--- config.mk ---
export PLATFORM = asap7
export DESIGN_NAME = alu_seq_hs
export DESIGN_NICKNAME = d
export VERILOG_FILES = /design/src/rtl/alu_pkg.sv /design/src/rtl/alu_seq_mul.sv /design/src/rtl/alu_seq_hs.sv
export SDC_FILE = /design/constraint.sdc
export NUM_CORES = 1
export LEC_CHECK = 0
export BUFFER_PORTS_ARGS = -buffer_cell BUFx2_ASAP7_75t_R
export CORE_ASPECT_RATIO = 1.25
export CORE_MARGIN = 2
export CORE_UTILIZATION = 55
export CORNER = TC
export CTS_CLUSTER_SIZE = 10
export DETAILED_ROUTE_END_ITERATION = 16
export PLACE_DENSITY_LB_ADDON = 0.05
export SLEW_MARGIN = 20
export SYNTH_ARGS = -nofsm -noshare
export SYNTH_HDL_FRONTEND = slang
export SYNTH_HIERARCHICAL = 1
export SYNTH_MINIMUM_KEEP_SIZE = 0
export SYNTH_SLANG_ARGS = --single-unit
--- constraint.sdc ---
# times in ps, capacitances in fF
create_clock -name clk_p_i -period 1140 [get_ports clk_p_i]
set_input_delay 114 -clock clk_p_i [delete_from_list [all_inputs] [get_ports clk_p_i]]
set_output_delay 114 -clock clk_p_i [all_outputs]
set_load 5 [all_outputs]
--- src/rtl/alu_pkg.sv ---
// Shared definitions for the sequential handshake ALU: opcodes, FSM states and
// the saturation helper used when ALU_SATURATE_EN is defined.
package alu_pkg;

  localparam logic [2:0] OP_ADD = 3'b000;
  localparam logic [2:0] OP_SUB = 3'b001;
  localparam logic [2:0] OP_MUL = 3'b010;
  localparam logic [2:0] OP_AND = 3'b011;
  localparam logic [2:0] OP_XOR = 3'b100;
  localparam logic [2:0] OP_ABS = 3'b101;
  localparam logic [2:0] OP_AVG = 3'b110;
  localparam logic [2:0] OP_MAX = 3'b111;

  typedef enum logic [1:0] {
    ST_IDLE = 2'd0,
    ST_CALC = 2'd1,
    ST_MUL  = 2'd2,
    ST_HOLD = 2'd3
  } state_t;

  // Most positive (neg=0) or most negative (neg=1) w-bit value, in the low w bits.
  function automatic logic [31:0] sat_word(input logic neg, input int unsigned w);
    logic [31:0] max_pos;
    max_pos = (32'd1 << (w - 1)) - 32'd1;
    return neg ? ~max_pos : max_pos;
  endfunction

endpackage

--- src/rtl/alu_seq_mul.sv ---
// Unsigned shift-add multiplier core: loads on start, runs WIDTH iterations,
// then pulses done for one cycle; product stays stable until the next start.
module alu_seq_mul #(
  parameter int WIDTH = 8
) (
  input  logic                 clk,
  input  logic                 rst_n,
  input  logic                 start,
  input  logic [WIDTH-1:0]     a_mag,
  input  logic [WIDTH-1:0]     b_mag,
  output logic                 done,
  output logic [2*WIDTH-1:0]   product
);

  localparam int CNT_W = $clog2(WIDTH + 1);
  localparam logic [CNT_W-1:0] CNT_LAST = CNT_W'(WIDTH);

  logic [2*WIDTH-1:0] mcand;
  logic [2*WIDTH-1:0] acc;
  logic [WIDTH-1:0]   mplier;
  logic [CNT_W-1:0]   cnt;
  logic               busy;

  always_ff @(posedge clk or negedge rst_n) begin
    if (!rst_n) begin
      mcand  <= '0;
      acc    <= '0;
      mplier <= '0;
      cnt    <= '0;
      busy   <= 1'b0;
    end else if (start) begin
      mcand  <= {{WIDTH{1'b0}}, a_mag};
      mplier <= b_mag;
      acc    <= '0;
      cnt    <= '0;
      busy   <= 1'b1;
    end else if (busy && (cnt != CNT_LAST)) begin
      if (mplier[0]) acc <= acc + mcand;
      mcand  <= mcand << 1;
      mplier <= mplier >> 1;
      cnt    <= cnt + CNT_W'(1);
    end else if (busy) begin
      busy <= 1'b0;
    end
  end

  assign done    = busy && (cnt == CNT_LAST);
  assign product = acc;

endmodule

--- src/rtl/alu_seq_hs.sv ---
// Signed WIDTH-bit ALU with valid/ready on both sides and an iterative multiplier.
// Define ALU_SATURATE_EN to clamp overflowing results instead of wrapping them.
module alu_seq_hs
  import alu_pkg::*;
#(
  parameter int WIDTH = 8
) (
  input  logic             clk_p_i,
  input  logic             reset_n_i,
  input  logic             in_valid_i,
  output logic             in_ready_o,
  input  logic [WIDTH-1:0] data_a_i,
  input  logic [WIDTH-1:0] data_b_i,
  input  logic [2:0]       inst_i,
  output logic             out_valid_o,
  input  logic             out_ready_i,
  output logic [WIDTH-1:0] data_o,
  output logic             overflow_o,
  output logic [1:0]       state_dbg_o
);

  // Handshake: a transfer happens on any rising edge where valid && ready.
  // in_ready_o and out_valid_o are functions of state and out_ready_i only.
  state_t           state, state_nxt;
  logic [WIDTH-1:0] a_q, b_q;
  logic [2:0]       op_q;
  logic             neg_q;
  logic [WIDTH-1:0] data_q;
  logic             ovf_q;
  logic             load_res;
  logic             accept, pop, mul_start, mul_done;
  logic [WIDTH-1:0] a_mag, b_mag;
  logic [2*WIDTH-1:0] mul_product, prod_s;
  logic [WIDTH:0]   wide;
  logic [WIDTH-1:0] bitw;
  logic [WIDTH:0]   wa, wb, sum;
  logic             alu_ovf, mul_ovf, res_ovf;
  logic [WIDTH-1:0] res_wrap, res_data;

  assign in_ready_o  = (state == ST_IDLE) | ((state == ST_HOLD) & out_ready_i);
  assign out_valid_o = (state == ST_HOLD);
  assign data_o      = data_q;
  assign overflow_o  = ovf_q;
  assign state_dbg_o = state;

  assign accept    = in_valid_i & in_ready_o;
  assign pop       = out_valid_o & out_ready_i;
  assign mul_start = accept & (inst_i == OP_MUL);
  assign a_mag     = data_a_i[WIDTH-1] ? -data_a_i : data_a_i;
  assign b_mag     = data_b_i[WIDTH-1] ? -data_b_i : data_b_i;

  alu_seq_mul #(.WIDTH(WIDTH)) u_mul (
    .clk     (clk_p_i),
    .rst_n   (reset_n_i),
    .start   (mul_start),
    .a_mag   (a_mag),
    .b_mag   (b_mag),
    .done    (mul_done),
    .product (mul_product)
  );

  // Non-MUL ops produce a sign-extended WIDTH+1 result; overflow is a top-bit disagreement.
  always_comb begin
    wa   = {a_q[WIDTH-1], a_q};
    wb   = {b_q[WIDTH-1], b_q};
    sum  = wa + wb;
    bitw = '0;
    wide = '0;
    case (op_q)
      OP_ADD: wide = sum;
      OP_SUB: wide = wb - wa;
      OP_AND: begin
        bitw = a_q & b_q;
        wide = {bitw[WIDTH-1], bitw};
      end
      OP_XOR: begin
        bitw = a_q ^ b_q;
        wide = {bitw[WIDTH-1], bitw};
      end
      OP_ABS: wide = a_q[WIDTH-1] ? -wa : wa;
      OP_AVG: wide = {sum[WIDTH], sum[WIDTH:1]};
      OP_MAX: wide = ($signed(a_q) > $signed(b_q)) ? wa : wb;
      default: wide = '0;
    endcase
  end

  assign alu_ovf = wide[WIDTH] ^ wide[WIDTH-1];
  assign prod_s  = neg_q ? -mul_product : mul_product;
  assign mul_ovf = !((&prod_s[2*WIDTH-1:WIDTH-1]) | (~|prod_s[2*WIDTH-1:WIDTH-1]));

  assign res_ovf  = (state == ST_MUL) ? mul_ovf : alu_ovf;
  assign res_wrap = (state == ST_MUL) ? prod_s[WIDTH-1:0] : wide[WIDTH-1:0];

`ifdef ALU_SATURATE_EN
  logic res_neg;
  assign res_neg  = (state == ST_MUL) ? prod_s[2*WIDTH-1] : wide[WIDTH];
  assign res_data = res_ovf ? WIDTH'(sat_word(res_neg, int'(WIDTH))) : res_wrap;
`else
  assign res_data = res_wrap;
`endif

  always_comb begin
    state_nxt = state;
    load_res  = 1'b0;
    case (state)
      ST_IDLE: if (accept) state_nxt = (inst_i == OP_MUL) ? ST_MUL : ST_CALC;
      ST_CALC: begin
        state_nxt = ST_HOLD;
        load_res  = 1'b1;
      end
      ST_MUL: if (mul_done) begin
        state_nxt = ST_HOLD;
        load_res  = 1'b1;
      end
      ST_HOLD: begin
        // An accept here implies a pop, since in_ready_o needs out_ready_i in HOLD.
        if (accept)   state_nxt = (inst_i == OP_MUL) ? ST_MUL : ST_CALC;
        else if (pop) state_nxt = ST_IDLE;
      end
      default: state_nxt = ST_IDLE;
    endcase
  end

  always_ff @(posedge clk_p_i or negedge reset_n_i) begin
    if (!reset_n_i) begin
      state  <= ST_IDLE;
      a_q    <= '0;
      b_q    <= '0;
      op_q   <= OP_ADD;
      neg_q  <= 1'b0;
      data_q <= '0;
      ovf_q  <= 1'b0;
    end else begin
      state <= state_nxt;
      if (accept) begin
        a_q   <= data_a_i;
        b_q   <= data_b_i;
        op_q  <= inst_i;
        neg_q <= data_a_i[WIDTH-1] ^ data_b_i[WIDTH-1];
      end
      if (load_res) begin
        data_q <= res_data;
        ovf_q  <= res_ovf;
      end
    end
  end

endmodule

--- asap7_excerpts/config.mk ---
# Excerpt of asap7/config.mk
# A value set with ?= is a default, which the design's own settings replace.
export DONT_USE_CELLS          = *x1p*_ASAP7* *xp*_ASAP7*
export DONT_USE_CELLS          += SDF* ICG*
export IO_PLACER_H             ?= M4
export IO_PLACER_V             ?= M5
export PLACE_DENSITY ?= 0.60
export MIN_ROUTING_LAYER       ?= M2
export MIN_CLK_ROUTING_LAYER   ?= M4
export MAX_ROUTING_LAYER       ?= M7
--- asap7_excerpts/tech.lef ---
# Excerpt of asap7/lef/asap7_tech_1x_201209.lef
LAYER M1
  TYPE ROUTING ;
  DIRECTION VERTICAL ;
  PITCH 0.036 ;
  WIDTH 0.018 ;
END M1
LAYER M2
  TYPE ROUTING ;
  DIRECTION HORIZONTAL ;
  WIDTH 0.018 ;
  PITCH 0.045 0.036 ;
END M2
LAYER M3
  TYPE ROUTING ;
  DIRECTION VERTICAL ;
  PITCH 0.036 ;
  WIDTH 0.018 ;
END M3
LAYER M4
  TYPE ROUTING ;
  DIRECTION HORIZONTAL ;
  PITCH 0.048 ;
  WIDTH 0.024 ;
END M4
LAYER M5
  TYPE ROUTING ;
  DIRECTION VERTICAL ;
  PITCH 0.048 ;
  WIDTH 0.024 ;
END M5
LAYER M6
  TYPE ROUTING ;
  DIRECTION HORIZONTAL ;
  PITCH 0.064 ;
  WIDTH 0.032 ;
END M6
LAYER M7
  TYPE ROUTING ;
  DIRECTION VERTICAL ;
  PITCH 0.064 ;
  WIDTH 0.032 ;
  TYPE ROUTING ;
  DIRECTION VERTICAL ;
END M7
# Excerpt of asap7/lef/asap7sc7p5t_28_R_1x_220121a.lef
SITE asap7sc7p5t
  CLASS CORE ;
  SIZE 0.054 BY 0.270 ;
END asap7sc7p5t
--- asap7_excerpts/setRC.tcl ---
# Excerpt of asap7/setRC.tcl
# kohm/um and fF/um, for estimates until the routed wires are extracted.
set_layer_rc -layer M2 -resistance 4.62311E-02 -capacitance 1.84542E-01
set_layer_rc -layer M3 -resistance 3.63251E-02 -capacitance 1.53955E-01
set_layer_rc -layer M4 -resistance 2.03083E-02 -capacitance 1.89434E-01
set_layer_rc -layer M5 -resistance 1.93005E-02 -capacitance 1.71593E-01
set_layer_rc -layer M6 -resistance 1.18619E-02 -capacitance 1.76146E-01
set_layer_rc -layer M7 -resistance 1.25311E-02 -capacitance 1.47030E-01
set_wire_rc -signal -resistance 3.23151E-02 -capacitance 1.73323E-01
set_wire_rc -clock -resistance 5.13971E-02 -capacitance 1.44549E-01
--- asap7_excerpts/cells.lib ---
/* An excerpt, not the whole library; the values are those that the flow read. It holds, for a
   selection of cell families, the type with the most instances after synthesis of run 1. Some cells
   of the worst setup path after synthesis of run 1 are included. Delay tables are given for some
   arcs of that path. Of an arc's conditions, only those that set its delay on the path are kept.
   All files have the units and conditions of the first. Everything else is left out. */
/* asap7/lib/NLDM/asap7sc7p5t_AO_RVT_TT_nldm_211120.lib.gz */
library (asap7sc7p5t_AO_RVT_TT_nldm_211120) {
  delay_model : table_lookup;
  capacitive_load_unit (1,ff);
  leakage_power_unit : "1pW";
  time_unit : "1ps";
  voltage_unit : "1V";
  input_threshold_pct_fall : 50;
  input_threshold_pct_rise : 50;
  nom_temperature : 25;
  nom_voltage : 0.7;
  output_threshold_pct_fall : 50;
  output_threshold_pct_rise : 50;
  slew_lower_threshold_pct_fall : 10;
  slew_lower_threshold_pct_rise : 10;
  slew_upper_threshold_pct_fall : 90;
  slew_upper_threshold_pct_rise : 90;
  operating_conditions (PVT_0P7V_25C) {
    process : 1;
    temperature : 25;
    voltage : 0.7;
  }
  cell (AO21x1_ASAP7_75t_R) {
    area : 0.08748;
    leakage_power () {
      value : 121.333;
    }
    pin (Y) {
      direction : output;
      function : "(A1 * A2) + (B)";
      max_capacitance : 46.08;
    }
    pin (A1) {
      direction : input;
      capacitance : 0.556025;
    }
    pin (A2) {
      direction : input;
      capacitance : 0.57002;
    }
    pin (B) {
      direction : input;
      capacitance : 0.570737;
    }
  }
}
/* asap7/lib/NLDM/asap7sc7p5t_INVBUF_RVT_TT_nldm_220122.lib.gz */
library (asap7sc7p5t_INVBUF_RVT_TT_nldm_211120) {
  lu_table_template (delay_template_7x7_x1) {
    variable_1 : input_net_transition;
    variable_2 : total_output_net_capacitance;
  }
  cell (BUFx2_ASAP7_75t_R) {
    area : 0.0729;
    pin (Y) {
      direction : output;
      function : "A";
      max_capacitance : 92.16;
      timing () {
        related_pin : "A";
        timing_sense : positive_unate;
        timing_type : combinational;
        cell_rise (delay_template_7x7_x1) {
          index_1 ("5, 10, 20, 40, 80, 160, 320");
          index_2 ("1.44, 2.88, 5.76, 11.52, 23.04, 46.08, 92.16");
          values ( \
            "17.1391, 20.4947, 26.5415, 38.1179, 60.9729, 106.576, 197.685", \
            "18.9382, 22.2233, 28.3809, 39.8884, 62.7182, 108.327, 199.436", \
            "22.2077, 25.515, 31.5351, 43.0399, 65.9169, 111.526, 202.637", \
            "27.6291, 31.04, 37.1229, 48.6769, 71.4952, 117.088, 208.215", \
            "34.9755, 38.488, 44.615, 56.2311, 79.1033, 124.755, 215.846", \
            "44.65, 48.4698, 54.6971, 66.3408, 89.2373, 135.164, 226.117", \
            "56.8816, 61.3067, 67.9985, 79.7046, 102.412, 148.057, 239.265" \
          );
        }
      }
    }
    pin (A) {
      direction : input;
      capacitance : 0.534279;
    }
  }
  cell (INVx1_ASAP7_75t_R) {
    area : 0.04374;
    leakage_power () {
      value : 51.1588;
    }
    pin (Y) {
      direction : output;
      function : "!A";
      max_capacitance : 46.08;
    }
    pin (A) {
      direction : input;
      capacitance : 0.619928;
    }
  }
}
/* asap7/lib/NLDM/asap7sc7p5t_SEQ_RVT_TT_nldm_220123.lib */
library (asap7sc7p5t_SEQ_RVT_TT_nldm_220123) {
  cell (DFFASRHQNx1_ASAP7_75t_R) {
    area : 0.37908;
    leakage_power () {
      value : 288.555;
    }
    pin (QN) {
      direction : output;
      function : "IQN";
      max_capacitance : 46.08;
    }
    pin (CLK) {
      direction : input;
      capacitance : 0.462899;
    }
    pin (D) {
      direction : input;
      capacitance : 0.561679;
    }
    pin (RESETN) {
      direction : input;
      capacitance : 0.73979;
    }
    pin (SETN) {
      direction : input;
      capacitance : 1.07945;
    }
    ff (IQN,IQNN) {
      clear : "!SETN";
      clocked_on : "CLK";
      next_state : "!D";
      preset : "!RESETN";
    }
  }
}
/* asap7/lib/NLDM/asap7sc7p5t_SIMPLE_RVT_TT_nldm_211120.lib.gz */
library (asap7sc7p5t_SIMPLE_RVT_TT_nldm_211120) {
  lu_table_template (delay_template_7x7_x1) {
    variable_1 : input_net_transition;
    variable_2 : total_output_net_capacitance;
  }
  cell (MAJx2_ASAP7_75t_R) {
    area : 0.13122;
    pin (Y) {
      direction : output;
      function : "(A * B) + (A * C) + (B * C)";
      max_capacitance : 92.16;
      timing () {
        related_pin : "C";
        timing_sense : positive_unate;
        timing_type : combinational;
        when : "(A * !B)";
        cell_rise (delay_template_7x7_x1) {
          index_1 ("5, 10, 20, 40, 80, 160, 320");
          index_2 ("1.44, 2.88, 5.76, 11.52, 23.04, 46.08, 92.16");
          values ( \
            "22.9437, 26.6765, 33.106, 44.9311, 67.9225, 113.582, 204.757", \
            "24.3646, 28.1007, 34.5283, 46.3576, 69.3448, 115.006, 206.182", \
            "26.8897, 30.6036, 37.0249, 48.8453, 71.8371, 117.537, 208.707", \
            "31.1481, 34.9184, 41.3826, 53.2347, 76.2243, 121.9, 213.066", \
            "37.4861, 41.3613, 47.9161, 59.87, 82.9479, 128.662, 219.829", \
            "46.2544, 50.3454, 57.1194, 69.1703, 92.2854, 138.115, 229.366", \
            "57.2679, 61.8176, 69.0016, 81.2932, 104.368, 150.214, 241.367" \
          );
        }
      }
    }
    pin (A) {
      direction : input;
      capacitance : 0.597618;
    }
    pin (B) {
      direction : input;
      capacitance : 1.12771;
    }
    pin (C) {
      direction : input;
      capacitance : 0.95901;
    }
  }
}
# ---- After elaboration in Yosys (flattened, before gate mapping)
# Index checks and enable logic that the tools add are counted.
dict set report totals {
  register_bits 76
  in_bits 23
  out_inout_bits 13
}
dict set report op_classes {
  addsub 8
  magnitude_cmp 1
  eq_ne 16
  n_mux 27
  bitwise_logic 9
  n_reduce_logical 12
}
# op n
set op_table {}
lappend op_table {{$mux 16} 6}
lappend op_table {{$pmux 9 s7} 1}
lappend op_table {{$mux 8} 5}
lappend op_table {{$mux 9} 2}
lappend op_table {{$add 16x16->16} 1}
lappend op_table {{$neg 16->16} 1}
lappend op_table {{$neg 8->8} 2}
lappend op_table {{$eq 3x3->1 const B} 4}
lappend op_table {{$mux 2} 5}
lappend op_table {{$add 8x8->9} 1}
lappend op_table {{$neg 9->9} 1}
lappend op_table {{$reduce_and 9->1} 1}
lappend op_table {{$reduce_or 9->1} 1}
lappend op_table {{$sub 8x8->9} 1}
lappend op_table {{$and 8x8->8} 1}
lappend op_table {{$gt 8x8->1} 1}
lappend op_table {{$mux 4} 2}
lappend op_table {{$pmux 2 s4} 1}
lappend op_table {{$xor 8x8->8} 1}
lappend op_table {{$eq 3x2->1 const B} 2}
lappend op_table {{$ne 2x2->1 const B} 3}
lappend op_table {{$add 4x1->4 const B} 1}
lappend op_table {{$eq 2x2->1 const B} 2}
lappend op_table {{$eq 4x4->1 const B} 1}
lappend op_table {{16 further kinds} 26}

# ---- Longest topological paths before layout
# Gate-level depths: netlist of run 1.
dict set report depth {
  ltp_word 7
  depth_mapped 19
}

# ---- By module
# The synthesis of run 1 kept the hierarchy.
# mod n_inst cells_per_inst area_per_inst_um2
set by_module_without_submodules {}
lappend by_module_without_submodules {alu_seq_hs 1 391 48.070}
lappend by_module_without_submodules {alu_seq_mul 1 328 45.081}

# ---- Least setup slack after synthesis of run 1
# OpenSTA, ideal clock, no wires.
dict set report synth_path {
  kind {reg2reg}
  start {register a_q[1]}
  end {register data_q[1] (netlist: data_o[1])}
  arrival_ps 583.8
  setup_slack_ps 547.4
  stages_incl_launch_ff 20
  n_path_buf 2
  synth_period_minus_slack_ps 592.6
  path_cell_list {DFFASRHQNx1 BUFx2 INVx1 OA211x2 AO21x1 FAx1 MAJx2 MAJx2 INVx1 MAJx2 MAJx2 FAx1 BUFx2 NOR2x1 AO21x1 AO222x2 OR4x1 AO221x1 OA211x2 AO21x1}
}
dict set report synth_via {
  elab_chain_cells 4
  elab_cells_between_ends 10
  cone_classes {add/sub: 3; order compare: 1; mux: 4; bitwise: 2}
}
# element line_no
set synth_rtl {}
lappend synth_rtl {{start: declaration} alu_seq_hs.sv:25} ;# logic [WIDTH-1:0] a_q, b_q;
lappend synth_rtl {{start signal: assignment} alu_seq_hs.sv:136} ;# a_q <= data_a_i;
lappend synth_rtl {{$neg 9->9 or $gt 8x8->1 (tied branches)} {alu_seq_hs.sv:80, alu_seq_hs.sv:82}}
lappend synth_rtl {{$mux 9 (on tied branches)} {alu_seq_hs.sv:80, alu_seq_hs.sv:82}}
lappend synth_rtl {{$pmux 9 s7 (*)} alu_seq_hs.sv:69} ;# case (op_q)
lappend synth_rtl {{$mux 8 (*)} alu_seq_hs.sv:92} ;# assign res_wrap = (state == ST_MUL) ? prod_s[WIDTH-1:0] : wide[WIDTH-1:0];
lappend synth_rtl {{end signal: assignment} alu_seq_hs.sv:142} ;# data_q <= res_data;
lappend synth_rtl {{end: declaration} alu_seq_hs.sv:28} ;# logic [WIDTH-1:0] data_q;
# Every way passes the cells marked *; elsewhere a longest branch is shown, timed or not.
# A chain may end at the register's enable or synchronous reset.

# ---- Final worst setup path of run 1
dict set report layout_path {
  start {register state[0] (netlist: state_dbg_o[0])}
  end {register u_mul.acc[13] (netlist: u_mul/product[13])}
}
dict set report layout_via {
  elab_chain_cells 7
  elab_cells_between_ends 10
  cone_classes {eq/ne: 1; mux: 1; bitwise: 4; reduce/logical: 4}
}
# element line_no
set layout_rtl {}
lappend layout_rtl {{start: declaration} alu_seq_hs.sv:24} ;# state_t state, state_nxt;
lappend layout_rtl {{start signal: assignment} alu_seq_hs.sv:134} ;# state <= state_nxt;
lappend layout_rtl {{$eq 2x2->1} alu_seq_hs.sv:40} ;# assign in_ready_o = (state == ST_IDLE) | ((state == ST_HOLD) & out_ready_i);
lappend layout_rtl {{$and 1x1->1} alu_seq_hs.sv:40}
lappend layout_rtl {{$or 1x1->1 (*)} alu_seq_hs.sv:40}
lappend layout_rtl {{$and 1x1->1 (*)} alu_seq_hs.sv:46} ;# assign accept = in_valid_i & in_ready_o;
lappend layout_rtl {{$and 1x1->1 (*)} alu_seq_hs.sv:48} ;# assign mul_start = accept & (inst_i == OP_MUL);
lappend layout_rtl {{named net mul_start} alu_seq_hs.sv:31} ;# logic accept, pop, mul_start, mul_done;
lappend layout_rtl {{$reduce_bool 2->1 (no source line)} n/a}
lappend layout_rtl {{$reduce_and 2->1 (no source line)} n/a}
lappend layout_rtl {{end signal: assignment} alu_seq_mul.sv:38} ;# if (mplier[0]) acc <= acc + mcand;
lappend layout_rtl {{end: declaration} alu_seq_mul.sv:19} ;# logic [2*WIDTH-1:0] acc;
# Mark *: on every way through the listed nets, which the timed path passes. The rest lies on a longest branch.

# ---- Cells and area after synthesis of run 1, for the excerpt's cell types
# lib_cell n area_um2
set synth_cells_by_type {}
lappend synth_cells_by_type {INVx1 91 3.980}
lappend synth_cells_by_type {AO21x1 78 6.823}
lappend synth_cells_by_type {DFFASRHQNx1 76 28.810}
lappend synth_cells_by_type {BUFx2 38 2.770}
lappend synth_cells_by_type {MAJx2 22 2.887}
lappend synth_cells_by_type {{types not in the excerpt (35)} 414 47.881}
lappend synth_cells_by_type {total 719 93.152}

# ---- Slew, load and delay along the worst setup path after synthesis of run 1
# OpenSTA, ideal clock, no wires.
dict set report synth_path_start {
  kind {reg2reg}
  launch_clk_at_ps 0.0
}
# lib_cell pins edge_in_out input_transition_ps fanout output_load_fF cell_delay_ps t_out_ps
set synth_arcs {}
lappend synth_arcs {DFFASRHQNx1 {CLK -> QN} {rise -> rise} 0.0 1 0.53 48.2 48.2}
lappend synth_arcs {BUFx2 {A -> Y} {rise -> rise} 17.2 9 5.71 30.6 78.8}
lappend synth_arcs {INVx1 {A -> Y} {rise -> fall} 28.7 7 5.01 28.4 107.1}
lappend synth_arcs {OA211x2 {A2 -> Y} {fall -> fall} 38.0 2 1.05 40.7 147.9}
lappend synth_arcs {AO21x1 {B -> Y} {fall -> fall} 14.5 1 1.49 26.4 174.3}
lappend synth_arcs {FAx1 {CI -> CON} {fall -> rise} 15.7 2 1.80 30.5 204.8}
lappend synth_arcs {MAJx2 {C -> Y} {rise -> rise} 53.6 1 0.96 32.0 236.8}
lappend synth_arcs {MAJx2 {C -> Y} {rise -> rise} 11.3 2 1.59 25.1 261.9}
lappend synth_arcs {INVx1 {A -> Y} {rise -> fall} 14.1 1 0.96 9.6 271.5}
lappend synth_arcs {MAJx2 {C -> Y} {fall -> fall} 10.2 1 0.96 27.6 299.1}
lappend synth_arcs {MAJx2 {C -> Y} {fall -> fall} 11.2 1 1.49 29.2 328.3}
lappend synth_arcs {FAx1 {CI -> CON} {fall -> rise} 13.1 1 0.53 19.5 347.8}
lappend synth_arcs {BUFx2 {A -> Y} {rise -> rise} 35.9 10 6.65 37.7 385.6}
lappend synth_arcs {NOR2x1 {B -> Y} {rise -> fall} 33.1 1 0.57 13.2 398.8}
lappend synth_arcs {AO21x1 {B -> Y} {fall -> fall} 14.2 1 0.50 22.2 421.0}
lappend synth_arcs {AO222x2 {B2 -> Y} {fall -> fall} 9.1 1 0.55 40.6 461.6}
lappend synth_arcs {OR4x1 {C -> Y} {fall -> fall} 12.6 1 0.48 36.2 497.8}
lappend synth_arcs {AO221x1 {C -> Y} {fall -> fall} 12.3 1 0.39 29.5 527.3}
lappend synth_arcs {OA211x2 {B -> Y} {fall -> fall} 10.3 1 0.57 34.5 561.8}
lappend synth_arcs {AO21x1 {B -> Y} {fall -> fall} 12.6 1 0.56 22.0 583.8}
dict set report synth_path_end {
  arrival_ps 583.8
  t_required_ps 1131.2
  setup_slack_ps 547.4
}

==> results.cfg, run 1 <==
[global_route]
grt_max_degree = 77
grt_pass1_vias = 6353
track_usage = 0.0858
grt_pass1_wl_um = 3250
grt_overflow = 0

[routing]
num_vias = 7021
drc = 0
initialDrtViolationCount = 200
wl_per_cell_um = 2.24
firstDrtPassIters = 4
detail-route-antenna-nets = 0
wirelength_um = 2050
viasPerCell = 7.68

[cts]
cts_made_buffers = 9
clockBufferDepth = 2
cts_setup_buffers = 0
htree_levels = 3
cts_tree = done
ctsResizeCount = 0
cts_root_buf = BUFx4
hold_buffers = 0
cts.sinks = 76
clk_latency_ps = 66
path_clk_slew_ps = 27

[timing]
fin_tns_setup_ps = 0
rsz0062_at_grt = no
finalSetupViolations = 0
slew_headroom = 0.229
slew_violations = 0
finalHoldViolCount = 0
final.setup.worst_slack_ps = 433
post-route-period-util = 0.620
fin_crit_ps = 707
skew_ps = 5.16
tightest_slew_ps = 247
fmax_ghz = 1.41
whs_ps = 61.8

[cells_and_area]
antenna-diode-count = 0
nFillCells = 936
final_nets = 831
layout-drive-gt1-share = 0.323
area_growth_pct = 8.83
final_cells = 914

[die]
core.rowCount = 53
initial_core_util = 0.563
die_area_um2 = 290
die_h_um = 18.6
num_io_pins = 36
die_w_um = 15.6
core_um2 = 165

[job]
maxCapViolations = 0

[worst_setup_path]
cp-start-kind = register
crit_type = reg -> reg
worstSetupEndpointType = register
crit_fanout = 39
worstPathArrival_ps = 755
crit_required_ps = 1188

[synthesis]
synth_cells = 719
synth-seq-cells = 76
netlist_top_cells_area = DFFASRHQNx1 31%, AO21x1 7.3%, XNOR2x2 6.4%, OA211x2 4.6%, INVx1 4.3%
synth_flop_cell = DFFASRHQNx1
yosysWarnings = 33
synth_top_area_frac = 0.309
yosys-top-cells-count = 91 x INVx1, 78 x AO21x1, 76 x DFFASRHQNx1
async_reset_ff_frac = 1.00
synth.most_common_cell = INVx1
seq_area_frac_synth = 0.309
synth_area_um2 = 93.2
syn_area_per_cell_um2 = 0.130
yosysTopAreaCell = DFFASRHQNx1
synth.distinct_cells = 40

[power_and_ir_drop]
max-vdd-ir-drop_mv = 1.66
p_leak_nw = 66.0
power_density_mw_per_mm2 = 7520

[placed_design]
preCtsSetupSlack_ps = 429
dp_hpwl_um = 1590
io_buffers = 35
place.gp.congestion = 0.627
dp.cells = 896

[hold_path]
hp-class = in -> async

[run_status]
status = complete, no violations
-- layout make-up --
type	count	area (µm²)	area share
clock buffer	10	0.991	0.00978
sequential	76	28.8	0.284
multi-input combinational	511	57.4	0.566
tap	106	3.09	0.0305
timing repair buffer	38	3.28	0.0324
tie	76	3.32	0.0328
inverter	91	3.98	0.0393
clock inverter	6	0.481	0.00475
-- sequential cells by signal, indices dropped and copies added, names as in the netlist --
name	cells
u_mul/cnt	4
neg_q	1
state_dbg_o	2
u_mul/mplier	8
u_mul/product	16
overflow_o	1
u_mul/mcand	16
a_q	8
data_o	8
op_q	3
b_q	8
u_mul/busy	1
-- per-stage QoR --
stage,instance area [µm²],total power [W],utilization
after CTS,101,0.000760,0.609
after global routing,101,0.000790,0.613
final,101,0.000762,0.613
after detailed placement,99.3,0.000714,0.600
after global placement,99.3,0.000707,0.600
after floorplan,96.4,0.000659,-
-- power breakdown --
part           internal [W]  switching, W
registers          0.000132     0.0000635
clock network     0.0000174     0.0000292
logic              0.000277      0.000244
-- metal layers --
metal / wire [µm] / track usage
M6: 0 / 0
M2: 732 / 0.186
M3: 1080 / 0.186
M4: 196 / 0.0216
M5: 44 / 0.0213
M7: 0 / 0
-- placed cells by master (no fill, tap or decap), types with 13 or more instances in the layout --
cell type    netlist  layout
XNOR2x2           37      37
INVx1             91      91
MAJx2             22      22
OA211x2           37      37
OR4x1             13      13
BUFx2             38      36
TIEHIx1            2      76
AO22x1            15      15
OA21x2            34      34
AND2x2            24      24
DFFASRHQNx1       76      76
XOR2x2            23      23
AND3x1            43      43
OR2x2             15      15
NAND2x1           45      45
NOR2x1            16      16
OR3x1             23      23
AO21x1            78      78
-- worst max-delay path, cell delays in order (launching register included) --
cell         delay (ps)
DFFASRHQNx1          89
AND2x2               35
AO21x1               71
NAND2x1             109
NOR2x1              108
INVx1               152
AND2x2               61
AND4x1               37
OR4x1                17
-- worst paths after layout --
kind,start,endpoint,slack [ps],depth (start not counted)
setup / recovery,state_dbg_o[0],u_mul/product[13],433,8
hold / removal,reset_n_i,u_mul/mcand[12],62,2
setup reg to reg,state_dbg_o[0],u_mul/product[13],433,8
hold reg to reg,data_o[0],data_o[0],69,2
max in group asynchronous,reset_n_i,b_q[4],996,3
min in group clk_p_i,data_o[0],data_o[0],69,2
-- kinds of logic (layout without fill, tap and decap cells) --
group	count (synthesis)	count (layout)	synth area share
simple gates	200	200	0.197
other cells	2	76	0.000939
xor+xnor	65	65	0.113
buf+inv	130	145	0.0734
flops	76	76	0.309
compound gates	219	219	0.265
fa+ha+maj	27	27	0.0419
(Power assumes the default switching activity.)
==> run 2: changes to the inputs <==
clock period = 710 ps   (was 1140 ps; I/O delays follow)
==> run 2 against run 1 <==
Worst hold slack lost 38 ps. Flip-flop and latch count did not move. Highest routed layer unchanged. Critical path depth is 9 higher. Sequential power up 58%. Die area stayed put. Clock power up 71%. Clock skew rose by 0.20 ps. Design area is 0.60% higher. Total power rose by 61%.
==> results.cfg, run 2 (synthesized netlist as in run 1, its figures left out) <==
[run_status]
status = complete, no violations

[placed_design]
io_buffers = 35
place.gp.congestion = 0.624
dp_hpwl_um = 1570
post_dp_cell_area_um2 = 99.8

[worst_setup_path]
r2r-start = a_q[0]
cp-start-kind = register
crit_fanout = 10
crit_required_ps = 769
r2r-end = data_o[3]
reg2reg_setup_slack_ps = 66
crit_type = reg -> reg
worstSetupEndpointType = register
crit_chain = INVx1 > OA211x2 > AO21x1 > FAx1 > MAJx2 > MAJx2 > INVx1 > MAJx2 > MAJx2 > FAx1 > NOR3x1 > AO21x1 > AO22x1 > AO32x1 > OR4x1 > OA211x2 > AO21x1
rr_worst_depth = 17
worst_path_most_repeated_cell = MAJx2
worstPathArrival_ps = 703
cpMaxStageDelayCell = FAx1
slowest_delay_ps = 78

[cts]
cts.sinks = 76
ctsResizeCount = 0
htree_levels = 3
cts_root_buf = BUFx4
path_clk_slew_ps = 26
clk_latency_ps = 66
cts_setup_buffers = 0
clockBufferDepth = 2
hold_buffers = 0
cts_made_buffers = 9
cts_tree = done

[power_and_ir_drop]
p_int_w = 0.000691
p_leak_nw = 67.0
switching_share = 0.438
clock_power_share = 0.065
p_comb_frac = 0.684
max-vdd-ir-drop_mv = 2.68
power_density_mw_per_mm2 = 12100
seqPwrFrac = 0.251
p_switching_w = 0.000539

[timing]
slew_violations = 0
finalSetupViolations = 0
fmax_ghz = 1.55
rsz0062_at_grt = no
post-route-period-util = 0.907
tightest_slew_ps = 164
finalHoldViolCount = 0
skew_ps = 5.36
fin_tns_setup_ps = 0
fin_crit_ps = 644
slew_headroom = 0.487

[global_route]
grt_busiest_layer = M3
grt.m2_usage = 0.179
grt_max_degree = 77
grtUsagem4 = 0.0225
grt_pass1_wl_um = 3220
grt_overflow = 0
grtUsagem3 = 0.185
track_usage = 0.0849
grt_pass1_vias = 6467

[job]
maxCapViolations = 0

[cells_and_area]
final_nets = 837
fin_area_um2 = 102
final_cell_mix = 91 x INVx1, 78 x AO21x1, 76 x DFFASRHQNx1, 76 x TIEHIx1, 45 x NAND2x1
antenna-diode-count = 0
area_growth_pct = 9.48
layout-drive-gt1-share = 0.328
final_common_cell = INVx1

[routing]
firstDrtPassIters = 4
wl_per_cell_um = 2.22
drc = 0
detail-route-antenna-nets = 0
wirelength_um = 2040
viasPerCell = 7.65
num_vias = 7037
initialDrtViolationCount = 232

[die]
num_io_pins = 36
core_um2 = 165
die_w_um = 15.6
initial_core_util = 0.563
die_area_um2 = 290
core.rowCount = 53
die_h_um = 18.6

[hold_path]
hp-class = in -> async
-- run 2: cell count changes in the layout (fill, tap and decap cells not counted), sizes merged --
| cell | previous run | this run |
|---|---|---|
| BUF | 48 | 54 |
-- run 2: cell type report --
| type | count | area, µm² |
|---|---|---|
| clock inverters | 6 | 0.467 |
| multi-input cells | 511 | 57.4 |
| flip-flops and latches | 76 | 28.8 |
| well taps | 106 | 3.09 |
| fillers | 926 | 63.4 |
| clock buffers | 10 | 1.09 |
| inverters | 91 | 3.98 |
| repair buffers | 44 | 3.81 |
| tie cells | 76 | 3.32 |
-- run 2: per-layer routing --
| metal | routed length (µm) | part of all wire |
|---|---|---|
| M2 | 726 | 0.36 |
| M3 | 1070 | 0.52 |
| M4 | 197 | 0.096 |
| M5 | 46 | 0.023 |
| M6 | 0 | 0 |
| M7 | 0 | 0 |
-- run 2: power by group through the flow --
stage	logic, W	registers [W]	clock network [W]
6_report	0.000841	0.000309	0.0000796
5_1_grt	0.000876	0.000315	0.0000838
4_1_cts	0.000838	0.000309	0.0000801
3_5_place_dp	0.000835	0.000313	0
3_3_place_gp	0.000826	0.000311	0
2_1_floorplan	0.000786	0.000272	0
-- run 2: through the flow --
step | total power (W) | instances | util | setup WS, ps | hold slack [ps]
after floorplan | 0.00106 | 793 | - | 117 | 49.8
after detailed placement | 0.00115 | 902 | 0.603 | 75.6 | 71.3
after global routing | 0.00127 | 920 | 0.617 | 46.3 | 22.3
after global placement | 0.00114 | 902 | 0.603 | 81.8 | 70.7
final | 0.00123 | 920 | 0.617 | 66.0 | 24.1
after CTS | 0.00123 | 918 | 0.613 | 71.3 | 28.8
-- run 2: worst max-delay path, delay by kind of cell, from the launching register on --
| family | cells | cell delay [ps] |
|---|---|---|
| and+or+nand+nor | 2 | 92 |
| buffers and inverters | 2 | 37 |
| adders and majority gates | 6 | 229 |
| DFF | 1 | 62 |
| AOI/OAI and AO/OA | 7 | 218 |
-- run 2: worst max path at each step --
stage                 from   endpoint  slack (ps)  depth (start not counted)
floorplan           a_q[1]  data_o[1]         117                         19
global placement    b_q[0]  data_o[3]          82                         16
detailed placement  a_q[0]  data_o[3]          76                         17
CTS                 b_q[0]  data_o[3]          71                         16
global route        a_q[0]  data_o[3]          46                         17
finish              a_q[0]  data_o[3]          66                         17
==> run 3: changes to the inputs <==
SYNTH_HIERARCHICAL = unset   (was 1)
SYNTH_MINIMUM_KEEP_SIZE = unset   (was 0)
==> run 3 against run 2 <==
Worst hold slack worse by 6.8 ps. Worst setup slack gained 7.0 ps. Clock skew is 0.54 ps lower. Register-to-register slack better by 7 ps. Non-clock buffer count unchanged. Core utilization shrank 1.2 points. First-iteration DRC count down 39%. Synthesized area is 0.47% higher. Critical path depth stayed put. Via count is 2.4% lower. Count of clock-buffer cells in the layout unchanged. Total power increased by 2.2%. Critical path type unchanged.
==> results.cfg, run 3 <==
[run_status]
status = complete, no violations

[routing]
firstDrtPassIters = 4
wirelength_um = 2080
viasPerCell = 7.64
drc = 0
num_vias = 6869
initialDrtViolationCount = 141
detail-route-antenna-nets = 0
wl_per_cell_um = 2.31

[synthesis]
synth_top_area_frac = 0.308
yosysWarnings = 1
synth_comb_area_leader = compound AO/OA/AOI/OAI gates
async_reset_ff_frac = 1.00
synth_flop_cell = DFFASRHQNx1
yosys.area_share.simple = 0.212
yosys-top-cells-count = 76 x DFFASRHQNx1, 75 x INVx1, 64 x AO21x1
seq_area_frac_synth = 0.308
synthAdderAreaFrac = 0.0539
synth_area_um2 = 93.6
synth_compound_area_frac = 0.223
yosysTopAreaCell = DFFASRHQNx1
synth.most_common_cell = DFFASRHQNx1
yosys.area_share.xor_xnor = 0.112
synth_cells = 716
syn_area_per_cell_um2 = 0.131
netlist_top_cells_area = DFFASRHQNx1 31%, XNOR2x2 7.4%, AO21x1 6.0%, OA211x2 5.4%, AND3x1 5.0%
synth-seq-cells = 76
synth.distinct_cells = 43

[global_route]
grt_overflow = 0
grtUsagem4 = 0.0187
grt_pass1_wl_um = 3240
grtUsagem3 = 0.200
grt_pass1_vias = 6356
grt.m2_usage = 0.165
track_usage = 0.0859
grt_busiest_layer = M3
grt_max_degree = 77

[cells_and_area]
nFillCells = 954
antenna-diode-count = 0
area_growth_pct = 7.35
final_nets = 819
final_cell_mix = 76 x DFFASRHQNx1, 76 x TIEHIx1, 75 x INVx1, 64 x AO21x1, 54 x AND3x1
layout-drive-gt1-share = 0.338

[cts]
ctsResizeCount = 0
cts.sinks = 76
cts_setup_buffers = 0
cts_made_buffers = 9
clockBufferDepth = 2
cts_root_buf = BUFx4
path_clk_slew_ps = 28
cts_tree = done
htree_levels = 3
clk_latency_ps = 66
hold_buffers = 0

[power_and_ir_drop]
power_density_mw_per_mm2 = 12500
p_int_w = 0.000707
p_leak_nw = 67.0
clock_power_share = 0.063
max-vdd-ir-drop_mv = 2.50
seqPwrFrac = 0.272
switching_share = 0.438
p_comb_frac = 0.665
p_switching_w = 0.000550
finalPower_w = 0.00126

[placed_design]
io_buffers = 35
place.gp.congestion = 0.570
dp_hpwl_um = 1580

[worst_setup_path]
worstPathArrival_ps = 683
crit_required_ps = 756
cp-start-kind = register
crit_type = reg -> reg
crit_fanout = 8
worstSetupEndpointType = register

[timing]
fmax_ghz = 1.57
slew_violations = 0
fin_crit_ps = 637
skew_ps = 4.82
finalSetupViolations = 0
fin_tns_setup_ps = 0
finalHoldViolCount = 0
rsz0062_at_grt = no
post-route-period-util = 0.897
slew_headroom = 0.481
tightest_slew_ps = 166

[die]
die_area_um2 = 291
initial_core_util = 0.563
die_h_um = 18.6
core.rowCount = 53
core_um2 = 166
die_w_um = 15.7
num_io_pins = 36

[job]
maxCapViolations = 0

[hold_path]
hp-class = in -> async
==> run 3: cell types whose count changed after synthesis, moves of 6 or more <==
| cell | change |
|---|---|
| OR3x1 | +13 |
| BUFx4f | +6 |
| AO21x1 | -14 |
| XNOR2x2 | +6 |
| BUFx6f | +7 |
| AO32x1 | -6 |
| OA21x2 | -15 |
| INVx1 | -16 |
| AO22x1 | -11 |
| OAI21x1 | +11 |
| AND3x1 | +11 |
| OA211x2 | +6 |
==> run 3: path summary, 6_finish.rpt <==
kind / from / end / slack, ps / depth (start not counted)
worst max-delay path: a_q[0] / data_o[5] / 73 / 17
worst min-delay path: reset_n_i / u_mul.cnt[0] / 17 / 2
worst max register to register: a_q[0] / data_o[5] / 73 / 17
worst min register to register: data_o[5] / data_o[5] / 58 / 1
max in group asynchronous: reset_n_i / u_mul.product[9] / 585 / 4
min in group clk_p_i: data_b_i[6] / u_mul.mplier[7] / 28 / 3
==> run 3: area by class of cell <==
cell class	instances	area, µm²	share of cell area
tap	106	3.09	0.0308
clock inverter	6	0.787	0.00784
inverter	75	3.28	0.0327
multi-input combinational	506	56.3	0.560
tie	76	3.32	0.0331
clock buffer	10	0.991	0.00987
sequential	76	28.8	0.287
timing repair buffer	44	3.92	0.0390
==> run 3: power by group through the flow <==
stage               Combinational [W]  Sequential (W)   Clock, W
global route                 0.000868        0.000348  0.0000850
detailed placement           0.000823        0.000345          0
global placement             0.000815        0.000343          0
finish                       0.000836        0.000342  0.0000796
floorplan                    0.000840        0.000268          0
CTS                          0.000826        0.000341  0.0000805
==> run 3: kinds of logic after synthesis <==
| family | after synthesis |
|---|---|
| xor+xnor | 65 |
| compound gates | 185 |
| buf+inv | 133 |
| fa+ha+maj | 34 |
| simple gates | 222 |
| flops | 76 |
| other cells | 1 |
==> run 3: through the flow <==
| stage | hold slack (ps) | std cells | util | area (µm²) | setup slack [ps] |
|---|---|---|---|---|---|
| floorplan | 49.8 | 791 | - | 96.9 | 118 |
| global route | 14.0 | 899 | 0.605 | 100 | 56.4 |
| finish | 17.3 | 899 | 0.605 | 100 | 72.9 |
| CTS | 26.6 | 895 | 0.599 | 99.5 | 80.3 |
| global placement | 58.3 | 879 | 0.588 | 97.8 | 90.5 |
| detailed placement | 58.7 | 879 | 0.588 | 97.8 | 82.0 |
==> run 3: worst max-delay path, stage by stage (launching register included) <==
cell and delay (ps):
DFFASRHQNx1 86, INVx1 24, AND2x2 27, FAx1 30, INVx1 22, FAx1 33
INVx1 17, MAJx2 30, MAJx2 31, MAJx2 29, MAJx2 30, FAx1 57
INVx1 35, OR3x1 40, OA222x2 34, OA211x2 37, OA211x2 37, OAI22x1 15
==> run 3: routing by layer <==
| layer | vias up | wire, µm |
|---|---|---|
| M4 | 45 | 161 |
| M3 | 397 | 1150 |
| M2 | 3897 | 693 |
| M7 | - | 0 |
| M6 | 0 | 0 |
| M5 | 0 | 70 |
| M1 | 2530 | - |
